$ cat src/rtl/writeback_unit_if.sv
// writeback_unit_if: instruction/result inputs and register-file write port of the writeback stage
interface writeback_unit_if #(parameter int XLEN = 32);
  logic            issue_i;
  logic [2:0]      instr_type_i;
  logic [4:0]      rd_i;
  logic [1:0]      wb_sel_i;
  logic [2:0]      load_funct3_i;
  logic [XLEN-1:0] alu_result_i;
  logic [XLEN-1:0] pc_i;
  logic [XLEN-1:0] imm_i;
  logic [1:0]      mem_addr_lo_i;
  logic [XLEN-1:0] mem_rdata_i;
  logic            mem_rvalid_i;
  logic            stall_o;
  logic            rf_we_o;
  logic [4:0]      rf_waddr_o;
  logic [XLEN-1:0] rf_wdata_o;
  logic            retire_o;
  modport master (
    output issue_i, instr_type_i, rd_i, wb_sel_i, load_funct3_i, alu_result_i, pc_i, imm_i,
           mem_addr_lo_i, mem_rdata_i, mem_rvalid_i,
    input  stall_o, rf_we_o, rf_waddr_o, rf_wdata_o, retire_o
  );
  modport slave (
    input  issue_i, instr_type_i, rd_i, wb_sel_i, load_funct3_i, alu_result_i, pc_i, imm_i,
           mem_addr_lo_i, mem_rdata_i, mem_rvalid_i,
    output stall_o, rf_we_o, rf_waddr_o, rf_wdata_o, retire_o
  );
endinterface

$ cat src/rtl/writeback_unit.sv
// writeback_unit: selects the result source, waits on load data and drives the registered RF write port
module writeback_unit #(parameter int XLEN = 32) (
  input logic clk_i,
  input logic rst_i,
  writeback_unit_if.slave wb
);
  localparam logic [2:0] TYPER = 3'd0, TYPEI = 3'd1, TYPEU = 3'd4, TYPEJ = 3'd5;
  localparam logic [1:0] SEL_ALU = 2'd0, SEL_LOAD = 2'd1, SEL_PC4 = 2'd2, SEL_IMM = 2'd3;
  typedef enum logic {IDLE, WAIT_LOAD} state_t;
  state_t          state_q, state_d;
  logic            pend_we_q, pend_we_d;
  logic [4:0]      pend_rd_q, pend_rd_d;
  logic [2:0]      pend_f3_q, pend_f3_d;
  logic [1:0]      pend_lo_q, pend_lo_d;
  logic            rf_we_q, rf_we_d;
  logic [4:0]      rf_waddr_q, rf_waddr_d;
  logic [XLEN-1:0] rf_wdata_q, rf_wdata_d;
  logic            retire_q, retire_d;
  logic            writes_rd, is_load;
  logic [XLEN-1:0] src;

  // unknown funct3 encodings fall through to the full word
  function automatic logic [XLEN-1:0] align(input logic [2:0] f3, input logic [1:0] lo,
                                            input logic [XLEN-1:0] word);
    logic [7:0]  b;
    logic [15:0] h;
    b = word[{lo, 3'b000} +: 8];
    h = lo[1] ? word[31:16] : word[15:0];
    return f3 == 3'b000 ? {{(XLEN-8){b[7]}}, b} :
           f3 == 3'b001 ? {{(XLEN-16){h[15]}}, h} :
           f3 == 3'b100 ? {{(XLEN-8){1'b0}}, b} :
           f3 == 3'b101 ? {{(XLEN-16){1'b0}}, h} : word;
  endfunction

  always_comb begin
    writes_rd  = (wb.instr_type_i inside {TYPER, TYPEI, TYPEU, TYPEJ}) && wb.rd_i != 5'd0;
    is_load    = wb.issue_i && wb.wb_sel_i == SEL_LOAD;
    src        = wb.wb_sel_i == SEL_ALU ? wb.alu_result_i :
                 wb.wb_sel_i == SEL_PC4 ? wb.pc_i + XLEN'(4) :
                 wb.wb_sel_i == SEL_IMM ? wb.imm_i :
                 align(wb.load_funct3_i, wb.mem_addr_lo_i, wb.mem_rdata_i);
    state_d    = state_q;
    pend_we_d  = pend_we_q;
    pend_rd_d  = pend_rd_q;
    pend_f3_d  = pend_f3_q;
    pend_lo_d  = pend_lo_q;
    rf_we_d    = 1'b0;
    retire_d   = 1'b0;
    rf_waddr_d = rf_waddr_q;
    rf_wdata_d = rf_wdata_q;
    if (state_q == IDLE) begin
      if (wb.issue_i && (!is_load || wb.mem_rvalid_i)) begin
        retire_d   = 1'b1;
        rf_we_d    = writes_rd;
        rf_waddr_d = writes_rd ? wb.rd_i : rf_waddr_q;
        rf_wdata_d = writes_rd ? src : rf_wdata_q;
      end else if (is_load) begin
        state_d   = WAIT_LOAD;
        pend_we_d = writes_rd;
        pend_rd_d = wb.rd_i;
        pend_f3_d = wb.load_funct3_i;
        pend_lo_d = wb.mem_addr_lo_i;
      end
    end else if (wb.mem_rvalid_i) begin
      state_d    = IDLE;
      retire_d   = 1'b1;
      rf_we_d    = pend_we_q;
      rf_waddr_d = pend_we_q ? pend_rd_q : rf_waddr_q;
      rf_wdata_d = pend_we_q ? align(pend_f3_q, pend_lo_q, wb.mem_rdata_i) : rf_wdata_q;
    end
  end

  always_ff @(posedge clk_i) begin
    if (rst_i) begin
      state_q    <= IDLE;
      pend_we_q  <= 1'b0;
      pend_rd_q  <= '0;
      pend_f3_q  <= '0;
      pend_lo_q  <= '0;
      rf_we_q    <= 1'b0;
      rf_waddr_q <= '0;
      rf_wdata_q <= '0;
      retire_q   <= 1'b0;
    end else begin
      state_q    <= state_d;
      pend_we_q  <= pend_we_d;
      pend_rd_q  <= pend_rd_d;
      pend_f3_q  <= pend_f3_d;
      pend_lo_q  <= pend_lo_d;
      rf_we_q    <= rf_we_d;
      rf_waddr_q <= rf_waddr_d;
      rf_wdata_q <= rf_wdata_d;
      retire_q   <= retire_d;
    end
  end

  assign wb.stall_o    = state_q == IDLE ? is_load && !wb.mem_rvalid_i : !wb.mem_rvalid_i;
  assign wb.rf_we_o    = rf_we_q;
  assign wb.rf_waddr_o = rf_waddr_q;
  assign wb.rf_wdata_o = rf_wdata_q;
  assign wb.retire_o   = retire_q;
endmodule
$ cat src/flat_wrapper.sv
// flat-port wrapper written by rule: the top's interface ports become plain ports
module writeback_unit_flat 
#(parameter int XLEN = 32)
  (clk_i, rst_i, wb_issue_i, wb_instr_type_i, wb_rd_i, wb_wb_sel_i, wb_load_funct3_i, wb_alu_result_i, wb_pc_i, wb_imm_i, wb_mem_addr_lo_i, wb_mem_rdata_i, wb_mem_rvalid_i, wb_stall_o, wb_rf_we_o, wb_rf_waddr_o, wb_rf_wdata_o, wb_retire_o);
  writeback_unit_if #(.XLEN(XLEN)) wb_i ();
  input logic clk_i;
  input logic rst_i;
  input wire logic [$bits(wb_i.issue_i)-1:0] wb_issue_i;
  input wire logic [$bits(wb_i.instr_type_i)-1:0] wb_instr_type_i;
  input wire logic [$bits(wb_i.rd_i)-1:0] wb_rd_i;
  input wire logic [$bits(wb_i.wb_sel_i)-1:0] wb_wb_sel_i;
  input wire logic [$bits(wb_i.load_funct3_i)-1:0] wb_load_funct3_i;
  input wire logic [$bits(wb_i.alu_result_i)-1:0] wb_alu_result_i;
  input wire logic [$bits(wb_i.pc_i)-1:0] wb_pc_i;
  input wire logic [$bits(wb_i.imm_i)-1:0] wb_imm_i;
  input wire logic [$bits(wb_i.mem_addr_lo_i)-1:0] wb_mem_addr_lo_i;
  input wire logic [$bits(wb_i.mem_rdata_i)-1:0] wb_mem_rdata_i;
  input wire logic [$bits(wb_i.mem_rvalid_i)-1:0] wb_mem_rvalid_i;
  output wire logic [$bits(wb_i.stall_o)-1:0] wb_stall_o;
  output wire logic [$bits(wb_i.rf_we_o)-1:0] wb_rf_we_o;
  output wire logic [$bits(wb_i.rf_waddr_o)-1:0] wb_rf_waddr_o;
  output wire logic [$bits(wb_i.rf_wdata_o)-1:0] wb_rf_wdata_o;
  output wire logic [$bits(wb_i.retire_o)-1:0] wb_retire_o;
  assign wb_i.issue_i = wb_issue_i;
  assign wb_i.instr_type_i = wb_instr_type_i;
  assign wb_i.rd_i = wb_rd_i;
  assign wb_i.wb_sel_i = wb_wb_sel_i;
  assign wb_i.load_funct3_i = wb_load_funct3_i;
  assign wb_i.alu_result_i = wb_alu_result_i;
  assign wb_i.pc_i = wb_pc_i;
  assign wb_i.imm_i = wb_imm_i;
  assign wb_i.mem_addr_lo_i = wb_mem_addr_lo_i;
  assign wb_i.mem_rdata_i = wb_mem_rdata_i;
  assign wb_i.mem_rvalid_i = wb_mem_rvalid_i;
  assign wb_stall_o = wb_i.stall_o;
  assign wb_rf_we_o = wb_i.rf_we_o;
  assign wb_rf_waddr_o = wb_i.rf_waddr_o;
  assign wb_rf_wdata_o = wb_i.rf_wdata_o;
  assign wb_retire_o = wb_i.retire_o;
  writeback_unit #(.XLEN(XLEN)) u_core (.clk_i(clk_i), .rst_i(rst_i), .wb(wb_i));
endmodule
$ cat config.mk
export PLATFORM = asap7
export DESIGN_NAME = writeback_unit_flat
export DESIGN_NICKNAME = d
export VERILOG_FILES = /design/src/rtl/writeback_unit_if.sv /design/src/rtl/writeback_unit.sv /design/src/flat_wrapper.sv
export SDC_FILE = /design/constraint.sdc
export NUM_CORES = 1
export LEC_CHECK = 0
export BUFFER_PORTS_ARGS = -buffer_cell BUFx2_ASAP7_75t_R
export CAP_MARGIN = 5
export CORE_MARGIN = 1
export CORE_UTILIZATION = 32
export CORNER = TC
export DETAILED_ROUTE_END_ITERATION = 10
export MAX_ROUTING_LAYER = M5
export SETUP_SLACK_MARGIN = 40.0
export SLEW_MARGIN = 10
export SYNTH_ARGS = -nofsm -noshare
export SYNTH_HDL_FRONTEND = slang
export SYNTH_SLANG_ARGS = --single-unit
export TNS_END_PERCENT = 20
$ cat constraint.sdc
# times in ps, capacitances in fF
create_clock -name clk_i -period 310 [get_ports clk_i]
set_input_delay 0 -clock clk_i [delete_from_list [all_inputs] [get_ports clk_i]]
set_output_delay 0 -clock clk_i [all_outputs]
set_load 5 [all_outputs]
# After elaboration in Yosys (flattened, before gate mapping)
# Cells that the tools add are included.
[word_totals] memories=0 register_bits=51 latchBits=0 out_inout_bits=40 ram_bits=0 romBits=0
[classes] n_div=0 n_shift=2 n_bitwise=2 n_addsub=1 eq_ne=14 n_lt_le_gt_ge=0 muxes=34 reduce_logical=17 mul=0
[ops] operator="32-bit two-way mux" count=16
[ops] operator="32-bit by 6-bit variable part select with 8-bit output" count=2
[ops] operator="32-bit by 3-bit adder with 32-bit output, second input constant" count=1
[ops] operator="16-bit two-way mux" count=2
[ops] operator="5-bit two-way mux" count=5
[ops] operator="3-bit equality test, second input constant" count=6
[ops] operator="1-bit two-way mux" count=11
[ops] operator="3-bit by 1-bit equality test with 1-bit output, second input constant" count=3
[ops] operator="3-bit logical NOT" count=3
[ops] operator="5-bit nonzero test" count=1
[ops] operator="2-bit equality test, second input constant" count=2
[ops] operator="1-bit logical AND" count=4
[ops] operator="2-bit inequality test, second input constant" count=2
[ops] operator="4-bit AND reduction" count=1
[ops] operator="2-bit nonzero test" count=2
[ops] operator="4-bit nonzero test" count=1
[ops] operator="3-bit AND reduction" count=1
[ops] operator="2-bit by 1-bit equality test with 1-bit output, second input constant" count=1
[ops] operator="1-bit logical NOT" count=2
[ops] operator="2-bit logical NOT" count=1
[ops] operator="1-bit NOT" count=2
[ops] operator="1-bit logical OR" count=1

# Longest topological paths before layout
# Gate-level depths: netlist (run 1).
[depth] ltp_word=11 ltp_mapped=8

# Worst setup path before layout (run 1)
# No wires, ideal clock.
[synth_timing] path_kind="reg-to-reg" start="register u_core.pend_f3_q[1]" end="register u_core.rf_wdata_q[26] (netlist: u_core.wb.rf_wdata_o[26])" period_less_slack_ps=292.9 path_stages_with_launch=8 setup_slack_ps=17.1 required_ps=289.3 arrival_time_ps=272.2 n_path_buf=1 cell_sequence="DFFHQNx1 -> INVx1 -> OR3x1 -> OA33x2 -> BUFx6f -> AO21x1 -> AO221x1 -> AOI21x1"
[synth_between] elab_chain_cells=8 word_cells_on_any_way=11 classes_between="3 x eq/ne; 7 x mux; 1 x reduce/logical"
[synth_rtl] element="from (decl)" line="writeback_unit.sv:13" rtl="logic [2:0] pend_f3_q, pend_f3_d;"
[synth_rtl] element="from (signal assigned)" line="writeback_unit.sv:88" rtl="pend_f3_q <= pend_f3_d;"
[synth_rtl] element="3-bit equality test" line="writeback_unit.sv:32" rtl="f3 == 3'b101 ? {{(XLEN-16){1'b0}}, h} : word;"
[synth_rtl] element="32-bit two-way mux" line="writeback_unit.sv:32"
[synth_rtl] element="32-bit two-way mux" line="writeback_unit.sv:31" rtl="f3 == 3'b100 ? {{(XLEN-8){1'b0}}, b} :"
[synth_rtl] element="32-bit two-way mux" line="writeback_unit.sv:30" rtl="f3 == 3'b001 ? {{(XLEN-16){h[15]}}, h} :"
[synth_rtl] element="32-bit two-way mux *" line="writeback_unit.sv:29" rtl="return f3 == 3'b000 ? {{(XLEN-8){b[7]}}, b} :"
[synth_rtl] element="32-bit two-way mux *" line="writeback_unit.sv:69" rtl="rf_wdata_d = pend_we_q ? align(pend_f3_q, pend_lo_q, wb.mem_rdata_i) : rf_wdata_q;"
[synth_rtl] element="32-bit two-way mux *" line="writeback_unit.sv:64" rtl="end else if (wb.mem_rvalid_i) begin"
[synth_rtl] element="32-bit two-way mux *" line="writeback_unit.sv:51" rtl="if (state_q == IDLE) begin"
[synth_rtl] element="to (signal assigned)" line="writeback_unit.sv:92" rtl="rf_wdata_q <= rf_wdata_d;"
[synth_rtl] element="to (decl)" line="writeback_unit.sv:17" rtl="logic [XLEN-1:0] rf_wdata_q, rf_wdata_d;"
# Mark *: on every way between the ends. The rest lies on a longest branch, timed or not. The select of a mux whose other input is x is not followed.
# A chain may end at the register's enable or synchronous reset.

# Worst setup path in the final report (run 1)
[layout_timing] start="register u_core.pend_f3_q[2]" end="register u_core.rf_wdata_q[24] (netlist: u_core.wb.rf_wdata_o[24])"
# The elaborated chain is that of the path after synthesis.

==> results.md, run 1 <==
* Mapped cell area at 81.8 um^2
* Final setup violation count at 0
* Finished Layout Cells at 1105
* Hold Crit Class: input port to flip-flop
* H-Tree Depth at 2
* Post-synth top flop: DFFHQNx1
* Most common cell in the netlist: NAND2x1
* ANT cells at 0
* GRT Util Overall at 13.9%
* CTS tree: done
* M2 Wirelength at 1150 um
* Clk Latency, worst-skew pair at 63 ps
* Power density over cell area at 5920 nW/um^2
* Inst Count DP at 1001
* Switching Share at 38.4%
* Max-Cap Viols at 0
* Hold depth at 4
* Avg WL per Cell at 2.65 um
* Compound-cell area share of the yosys netlist at 41.1%
* Register area share after synthesis at 18.2%
* WP data arrival at 352 ps
* First-pass GRT wire length at 4290 um
* Routed Antenna Nets at 0
* CTS sink count at 51
* Core Box Area at 249 um^2
* Synthesized netlist cell count at 721
* Die extent in y at 18.0 um
* Net switching power at 0.242 mW
* CTS Buf Count at 5
* Layout Nets at 1135
* R2r setup slk at 5 ps
* Fillers at 1375
* Multi-input gate area at 59.3 um^2
* R2R depth at 6
* Comb power frac at 47.2%
* CP Launch Type: flip-flop
* GRT overflow at 0
* Final worst path period share at 98.2%
* Final Wtd Congestion at 0.685
* Max VDD drop at 2910 uV
* Synth cell count leaders: NAND2x1 (87), INVx1 (74), AO21x1 (59)
* YS warnings at 1
* DRC errors left at 0
* Input/output buffers at 184
* Clock Skews at 5.14 ps
* Yosys top cell area share at 18.2%
* Die Area at 324 um^2
* Drt pass-1 iters at 4
* Clock power share at 18.1%
* Asr flop ratio synth at 0%
* Share of cells above drive strength 1 at 48.8%
* Clk pin slew, worst setup/hold paths at 34 ps
* Synth cell types at 42
* LEAKAGE at 87.6 nW
* Post-synthesis adder-cell area fraction at 0%
* Final HPWL DP at 2280 um
* Area share of and/or/nand/nor cells after synthesis at 26.2%
* Setup TNS at 0 ps
* Critical path class: flip-flop to flip-flop
* Fin. max-slew vios at 0
* Post-Syn Area per Cell at 0.113 um^2
* CP Max Fanout at 8
* Rows at 58
* CP endpoint kind: flip-flop
* Slew @ Worst Pin at 150 ps
* WP data required at 357 ps
* Vias post-DR at 8300
* DR WL M3 at 1300 um
* Via density at 7.51
* Min Tclk post-route at 305 ps
* Routed wl M4 at 305 um
* Cell internal pwr at 0.388 mW
* Vias in the first global route at 7576
* Post-Syn Nets at 868
* # IOs at 187
* Yosys top cell by area: DFFHQNx1
* DR iter-0 viols at 248
* Layout Area Growth over Synthesis at 30.0%
* Slew headroom at 53.3%
* FF+latch area at 14.9 um^2
* Synthesized flop and latch total at 51
* Final wirelength at 2930 um
* Starting Density at 32.8%
* Largest buffer count on any clock path at 2
* Clk root buf: BUFx4
* RSZ-0062 raised after global routing: true
* Final hold vios at 0
* Synth top area cells: DFFHQNx1 (18%), NAND2x1 (9.3%), AO21x1 (6.3%)
* Largest family of logic cells by synthesized area: compound AO/OA/AOI/OAI gates
* Seq pwr share at 34.8%
* Xor/xnor cell area share of the yosys netlist at 4.80%
* Largest net degree at the start of global routing at 65
* Max Fclk at 3.28 GHz
* Status: complete, no violations
* Die Wd at 18.0 um
[kinds of logic after synthesis]
logic type	Yosys count
AOI/OAI and AO/OA	280
and+or+nand+nor	232
buffers and inverters	134
DFF	51
xor gates and xnor gates	24
[power by group through the flow]
stage | clock network [mW] | logic, mW | registers [mW]
finish | 0.114 | 0.297 | 0.219
global route | 0.120 | 0.308 | 0.220
CTS | 0.116 | 0.295 | 0.219
detailed placement | 0 | 0.271 | 0.228
global placement | 0 | 0.270 | 0.228
floorplan | 0 | 0.185 | 0.226
[what timing repair did]
item | in CTS | in global routing
hold endpoints to repair | 45 | 2
cloned | 1 | 0
hold buffers | 92 | 2
pin swaps | 14 | 2
setup endpoints to repair | 36 | 42
setup buffers | 1 | 0
resized for setup | 8 | 3
[metrics by stage]
stage	setup WS (ps)	total power, mW	hold slack, ps	cell area, um^2	utilization (%)
6_report	5.43	0.630	2.13	106	42.6
3_5_place_dp	4.60	0.498	34.2	97.8	39.2
3_3_place_gp	5.80	0.498	34.4	97.8	39.2
5_1_grt	0.191	0.649	0.204	106	42.6
4_1_cts	9.88	0.630	0.259	106	42.5
2_1_floorplan	21.5	0.411	15.2	81.8	-
[layout by cell type, fill, tap and decap left out, types with 4 or more instances in the layout]
cell / instances
BUFx2: 278
NAND2x1: 87
INVx1: 72
AO21x1: 59
DFFHQNx1: 50
OA211x2: 40
OA21x2: 39
AND3x1: 37
NOR2x1: 34
AO221x1: 34
AND2x2: 32
BUFx3: 29
AOI21x1: 28
OAI21x1: 23
AO32x1: 20
OR3x1: 16
XOR2x2: 15
AOI211x1: 11
BUFx6f: 11
AND4x1: 9
AOI221x1: 8
AO22x1: 7
BUFx4: 5
XOR2x1: 4
XNOR2x2: 4
[worst max-delay path, cell delays in order, from the launching register on]
cell      delay, ps
DFFHQNx1         63
INVx1            24
OR3x1            52
OA33x2           66
AO21x1           30
OA211x2          35
AOI221x1         15
[state kept, by name, summed over array words and instances, names as in the netlist, 2 cells and up]
register	count
u_core.pend_rd_q	5
u_core.wb.rf_waddr_o	5
u_core.pend_lo_q	2
u_core.pend_f3_q	3
u_core.wb.rf_wdata_o	32
[layout make-up]
type	instances	area share (%)
multi-input cells	537	55.7
repair buffers	318	22.9
flip-flops and latches	51	14.0
well taps	116	3.18
inverters	75	3.15
clock inverters	3	0.507
clock buffers	5	0.480
[routing by layer]
layer / vias to the layer above / track usage (%) / part of all wire, %
M4: 148 / 2.91 / 10
M1: 3143 / - / -
M3: 658 / 20.0 / 44
M7: - / - / 0
M6: 0 / - / 0
M2: 4351 / 25.5 / 39
M5: 0 / 3.77 / 5.9
[path summary, 6_finish.rpt]
kind / start / end
max reg2reg: u_core.pend_f3_q[2]$_SDFFE_PP0P_ / u_core.wb.rf_wdata_o[24]$_SDFFE_PP0P_
min: wb_alu_result_i[14] / u_core.wb.rf_wdata_o[14]$_SDFFE_PP0P_
max: u_core.pend_f3_q[2]$_SDFFE_PP0P_ / u_core.wb.rf_wdata_o[24]$_SDFFE_PP0P_
min reg2reg: u_core.wb.rf_waddr_o[3]$_SDFFE_PP0P_ / u_core.wb.rf_waddr_o[3]$_SDFFE_PP0P_
No activity file was read; power rests on OpenSTA's default activity.
==> run 2: changes to the inputs <==
Settings changed: PLACE_DENSITY set to 0.52.
==> results.md, run 2 (synthesized netlist as in run 1, its figures left out) <==
* RSZ-0062 raised after global routing: true
* Critical path class: flip-flop to flip-flop
* Fillers at 1422
* Layout Area Growth over Synthesis at 30.1%
* Die extent in y at 18.0 um
* Layout Nets at 1140
* CP endpoint kind: flip-flop
* Core Box Area at 249 um^2
* Die Wd at 18.0 um
* Clock Skews at 5.23 ps
* DRC errors left at 0
* Max Fclk at 3.32 GHz
* Slew headroom at 53.1%
* H-Tree Depth at 2
* Via density at 7.51
* GRT overflow at 0
* Vias post-DR at 8336
* Tot Pwr at 0.662 mW
* Post-Layout Inst Area at 106 um^2
* First-pass GRT wire length at 4280 um
* ANT cells at 0
* Min Tclk post-route at 301 ps
* Final wirelength at 2950 um
* Max VDD drop at 2780 uV
* Largest register FFs at 32
* DR iter-0 viols at 286
* DR top layer: M5
* Vias in the first global route at 7471
* Final hold vios at 0
* Input/output buffers at 184
* Most used cells in the layout excluding fill and tap cells: BUFx2 (276), NAND2x1 (87), INVx1 (73)
* Clk pin slew, worst setup/hold paths at 34 ps
* Routed wl M4 at 250 um
* Final setup violation count at 0
* CTS Buf Count at 5
* Dpl cell area at 97.6 um^2
* Die Area at 324 um^2
* Clk Latency, worst-skew pair at 63 ps
* Most common library cell in the layout ignoring fill and taps: BUFx2
* Setup TNS at 0 ps
* CTS tree: done
* Clk root buf: BUFx4
* CP Max Fanout at 6
* M2 Wirelength at 1250 um
* CP Launch Type: flip-flop
* FF+latch area at 14.9 um^2
* Starting Density at 32.8%
* Status: complete, no violations
* Routed Antenna Nets at 0
* DR WL M3 at 1320 um
* Final Wtd Congestion at 0.666
* Power density over cell area at 6220 nW/um^2
* Rows at 58
* WP data arrival at 349 ps
* Largest net degree at the start of global routing at 39
* Multi-input gate area at 59.0 um^2
* Slew @ Worst Pin at 150 ps
* Final HPWL DP at 2330 um
* Avg WL per Cell at 2.66 um
* Share of cells above drive strength 1 at 48.7%
* CTS sink count at 51
* GRT Util Overall at 13.8%
* Hold Crit Class: input port to flip-flop
* Final worst path period share at 97.2%
* Drt pass-1 iters at 4
* Largest buffer count on any clock path at 2
* Max-Cap Viols at 0
* LEAKAGE at 88.3 nW
* # IOs at 187
* WP data required at 357 ps
* Fin. max-slew vios at 0
[run 2: repair_timing]
item / in CTS / in global routing
pin swaps: 4 / 11
resized for setup: 0 / 4
hold endpoints to repair: 44 / 2
gates cloned: 1 / 0
endpoints found under the setup margin: 34 / 38
setup buffers: 6 / 2
hold buffers: 90 / 2
[run 2: layer usage]
metal  vias to the layer above  global-route usage (%)
M7                           -                       -
M6                           0                       -
M5                           0                    2.61
M4                         106                    2.03
M3                         585                    20.4
M2                        4495                    26.8
M1                        3150                       -
[run 2: metrics by stage]
step,util (%),std cells,hold WS [ps],setup WS [ps]
floorplan,-,721,15.2,21.5
global placement,39.1,1001,34.8,5.05
detailed placement,39.1,1001,34.3,2.17
CTS,42.5,1106,0.00992,7.01
global route,42.7,1110,0.584,1.14
finish,42.7,1110,2.55,8.71
[run 2: path summary, 6_finish.rpt]
kind                                             start  cells after the start  slack, ps                               endpoint
setup / recovery      u_core.pend_lo_q[1]$_SDFFE_PP0P_                      7          9  u_core.wb.rf_wdata_o[24]$_SDFFE_PP0P_
hold / removal                             wb_pc_i[21]                      5          3  u_core.wb.rf_wdata_o[21]$_SDFFE_PP0P_
setup reg to reg      u_core.pend_lo_q[1]$_SDFFE_PP0P_                      7          9  u_core.wb.rf_wdata_o[24]$_SDFFE_PP0P_
hold reg to reg   u_core.wb.rf_waddr_o[4]$_SDFFE_PP0P_                      1         57   u_core.wb.rf_waddr_o[4]$_SDFFE_PP0P_
[run 2: area by class of cell]
type                    instances  share of cell area, %
clock buffers                   6                  0.890
clock inverters                 2                  0.233
inverters                      75                   3.11
multi-input cells             536                   55.4
flip-flops and latches         51                   14.0
well taps                     116                   3.18
repair buffers                324                   23.2
[run 2: worst max-delay path, cell delays in order (launching register included)]
cell	delay [ps]
DFFHQNx1	75
BUFx3	30
OA211x2	32
OA33x2	50
BUFx6f	24
AO21x1	20
OA211x2	37
AOI221x1	15
[run 2: report_power, final]
group | leakage, nW | switching (mW) | total [mW] | internal (mW)
Combinational | 75.2 | 0.156 | 0.298 | 0.141
Clock | 1.65 | 0.0787 | 0.145 | 0.0667
Sequential | 11.5 | 0.00820 | 0.219 | 0.211
==> run 3: changes to the inputs <==
Settings changed: CORE_MARGIN 1 to 1.5.
==> results.md, run 3 (synthesized netlist as in run 1, its figures left out) <==
* Most used routing layer: M2
* Slew @ Worst Pin at 147 ps
* # IOs at 187
* Final Wtd Congestion at 0.657
* CP endpoint kind: flip-flop
* Fillers at 1404
* Hold_ws at 1.41 ps
* Layout Area Growth over Synthesis at 32.1%
* Most common library cell in the layout ignoring fill and taps: BUFx2
* Die Area at 361 um^2
* Via density at 7.60
* RR Startpoint: u_core.pend_lo_q[1]$_SDFFE_PP0P_
* Final worst path period share at 95.8%
* Max Fclk at 3.37 GHz
* Slew headroom at 54.0%
* RR Endpoint: u_core.wb.rf_wdata_o[16]$_SDFFE_PP0P_
* CTS sink count at 51
* Power density over cell area at 5920 nW/um^2
* Max VDD drop at 2280 uV
* M3 Use GR at 18.2%
* Final hold vios at 0
* Post-Layout Inst Area at 108 um^2
* Clk Latency, worst-skew pair at 63 ps
* GRT overflow at 0
* Vias in the first global route at 7545
* H-Tree Depth at 2
* Max-Cap Viols at 0
* LEAKAGE at 90.3 nW
* Hold Path End: u_core.wb.rf_wdata_o[21]$_SDFFE_PP0P_
* Min-delay src: wb_mem_rdata_i[21]
* Min Tclk post-route at 297 ps
* Vias post-DR at 8517
* Die extent in y at 19.0 um
* WP data required at 362 ps
* Die Wd at 19.0 um
* RSZ-0062 raised after global routing: true
* Critical path class: flip-flop to flip-flop
* Hold Crit Class: input port to flip-flop
* FF+latch area at 14.9 um^2
* M4 usage at 3.61%
* Final setup violation count at 0
* Setup TNS at 0 ps
* DRC errors left at 0
* WP data arrival at 349 ps
* Hold depth at 5
* ANT cells at 0
* CTS Buf Count at 5
* Rows at 58
* R2r setup slk at 13 ps
* Clk pin slew, worst setup/hold paths at 34 ps
* Clk root buf: BUFx4
* Largest register FFs at 32
* Fin. max-slew vios at 0
* Layout Nets at 1150
* Routed Antenna Nets at 0
* DR iter-0 viols at 251
* Clock Skews at 3.95 ps
* M2 usage at 23.4%
* CP Launch Type: flip-flop
* Core Box Area at 249 um^2
* CTS tree: done
* Most used cells in the layout excluding fill and tap cells: BUFx2 (282), NAND2x1 (85), INVx1 (72)
* Largest net degree at the start of global routing at 43
* Share of cells above drive strength 1 at 49.7%
* CP Max Fanout at 8
* Final HPWL DP at 2400 um
* Input/output buffers at 184
* Status: complete, no violations
* Avg WL per Cell at 2.80 um
* Largest buffer count on any clock path at 2
* Dpl cell area at 97.8 um^2
* Drt pass-1 iters at 4
* Multi-input gate area at 59.4 um^2
* First-pass GRT wire length at 4460 um
* Final wirelength at 3130 um
* Starting Density at 32.8%
* GRT Util Overall at 12.9%
* R2R depth at 8
run 3: cell types whose count changed in the layout (fill, tap and decap cells not counted), moves of 2 or more:
cell     delta
BUFx2       +6
NAND2x1     -2
NAND2x2     +2
BUFx6f      +7
BUFx3       -5
run 3: layer usage:
| layer | part of all wire [%] | wire length, um |
|---|---|---|
| M2 | 40 | 1240 |
| M3 | 44 | 1370 |
| M4 | 11 | 350 |
| M5 | 5.5 | 172 |
| M6 | 0 | 0 |
| M7 | 0 | 0 |
run 3: cell type report:
class | instances | area share [%]
multi-input combinational | 537 | 55.0
tap | 116 | 3.13
timing repair buffer | 333 | 24.1
clock buffer | 5 | 0.472
clock inverter | 3 | 0.513
inverter | 75 | 3.08
sequential | 51 | 13.8
run 3: critical path, cell delays in order, from the launching register on:
cell and delay, ps:
DFFHQNx1 59, BUFx6f 23, NAND2x2 9, OA211x2 44, OA33x2 61, BUFx6f 29
OAI21x1 7, AO222x2 29, OA21x2 21
run 3: report_power, final:
part	switching (mW)	internal (mW)
combinational	0.159	0.145
sequential	0.00780	0.211
clock	0.0789	0.0369
total	0.246	0.393
run 3: timing repair:
action,CTS,global route
pin swaps,14,8
resized for setup,11,5
endpoints found under the hold margin,44,2
setup endpoints to repair,30,37
hold buffers,95,2
gates cloned,1,1
setup buffers,12,1
run 3: per-stage QoR:
| step | instances | power (mW) | setup WS (ps) | utilization (%) |
|---|---|---|---|---|
| 2_1_floorplan | 721 | 0.411 | 21.5 | - |
| 3_3_place_gp | 1000 | 0.499 | 13.2 | 39.2 |
| 3_5_place_dp | 1000 | 0.499 | 8.76 | 39.2 |
| 4_1_cts | 1116 | 0.636 | 17.3 | 43.1 |
| 5_1_grt | 1120 | 0.657 | 10.5 | 43.3 |
| 6_report | 1120 | 0.639 | 13.1 | 43.3 |
run 3: worst max-delay path by stage:
stage	startpoint	slack (ps)	cells past startpoint	end
final	u_core.pend_lo_q[1]$_SDFFE_PP0P_	13	8	u_core.wb.rf_wdata_o[16]$_SDFFE_PP0P_
after global routing	u_core.state_q$_SDFF_PP0_	11	7	u_core.wb.rf_wdata_o[29]$_SDFFE_PP0P_
after CTS	u_core.pend_lo_q[1]$_SDFFE_PP0P_	17	8	u_core.wb.rf_wdata_o[16]$_SDFFE_PP0P_
after detailed placement	u_core.pend_lo_q[1]$_SDFFE_PP0P_	9	8	u_core.wb.rf_wdata_o[16]$_SDFFE_PP0P_
after global placement	u_core.pend_lo_q[1]$_SDFFE_PP0P_	13	8	u_core.wb.rf_wdata_o[16]$_SDFFE_PP0P_
after floorplan	u_core.pend_lo_q[1]$_SDFFE_PP0P_	22	7	u_core.wb.rf_wdata_o[26]$_SDFFE_PP0P_
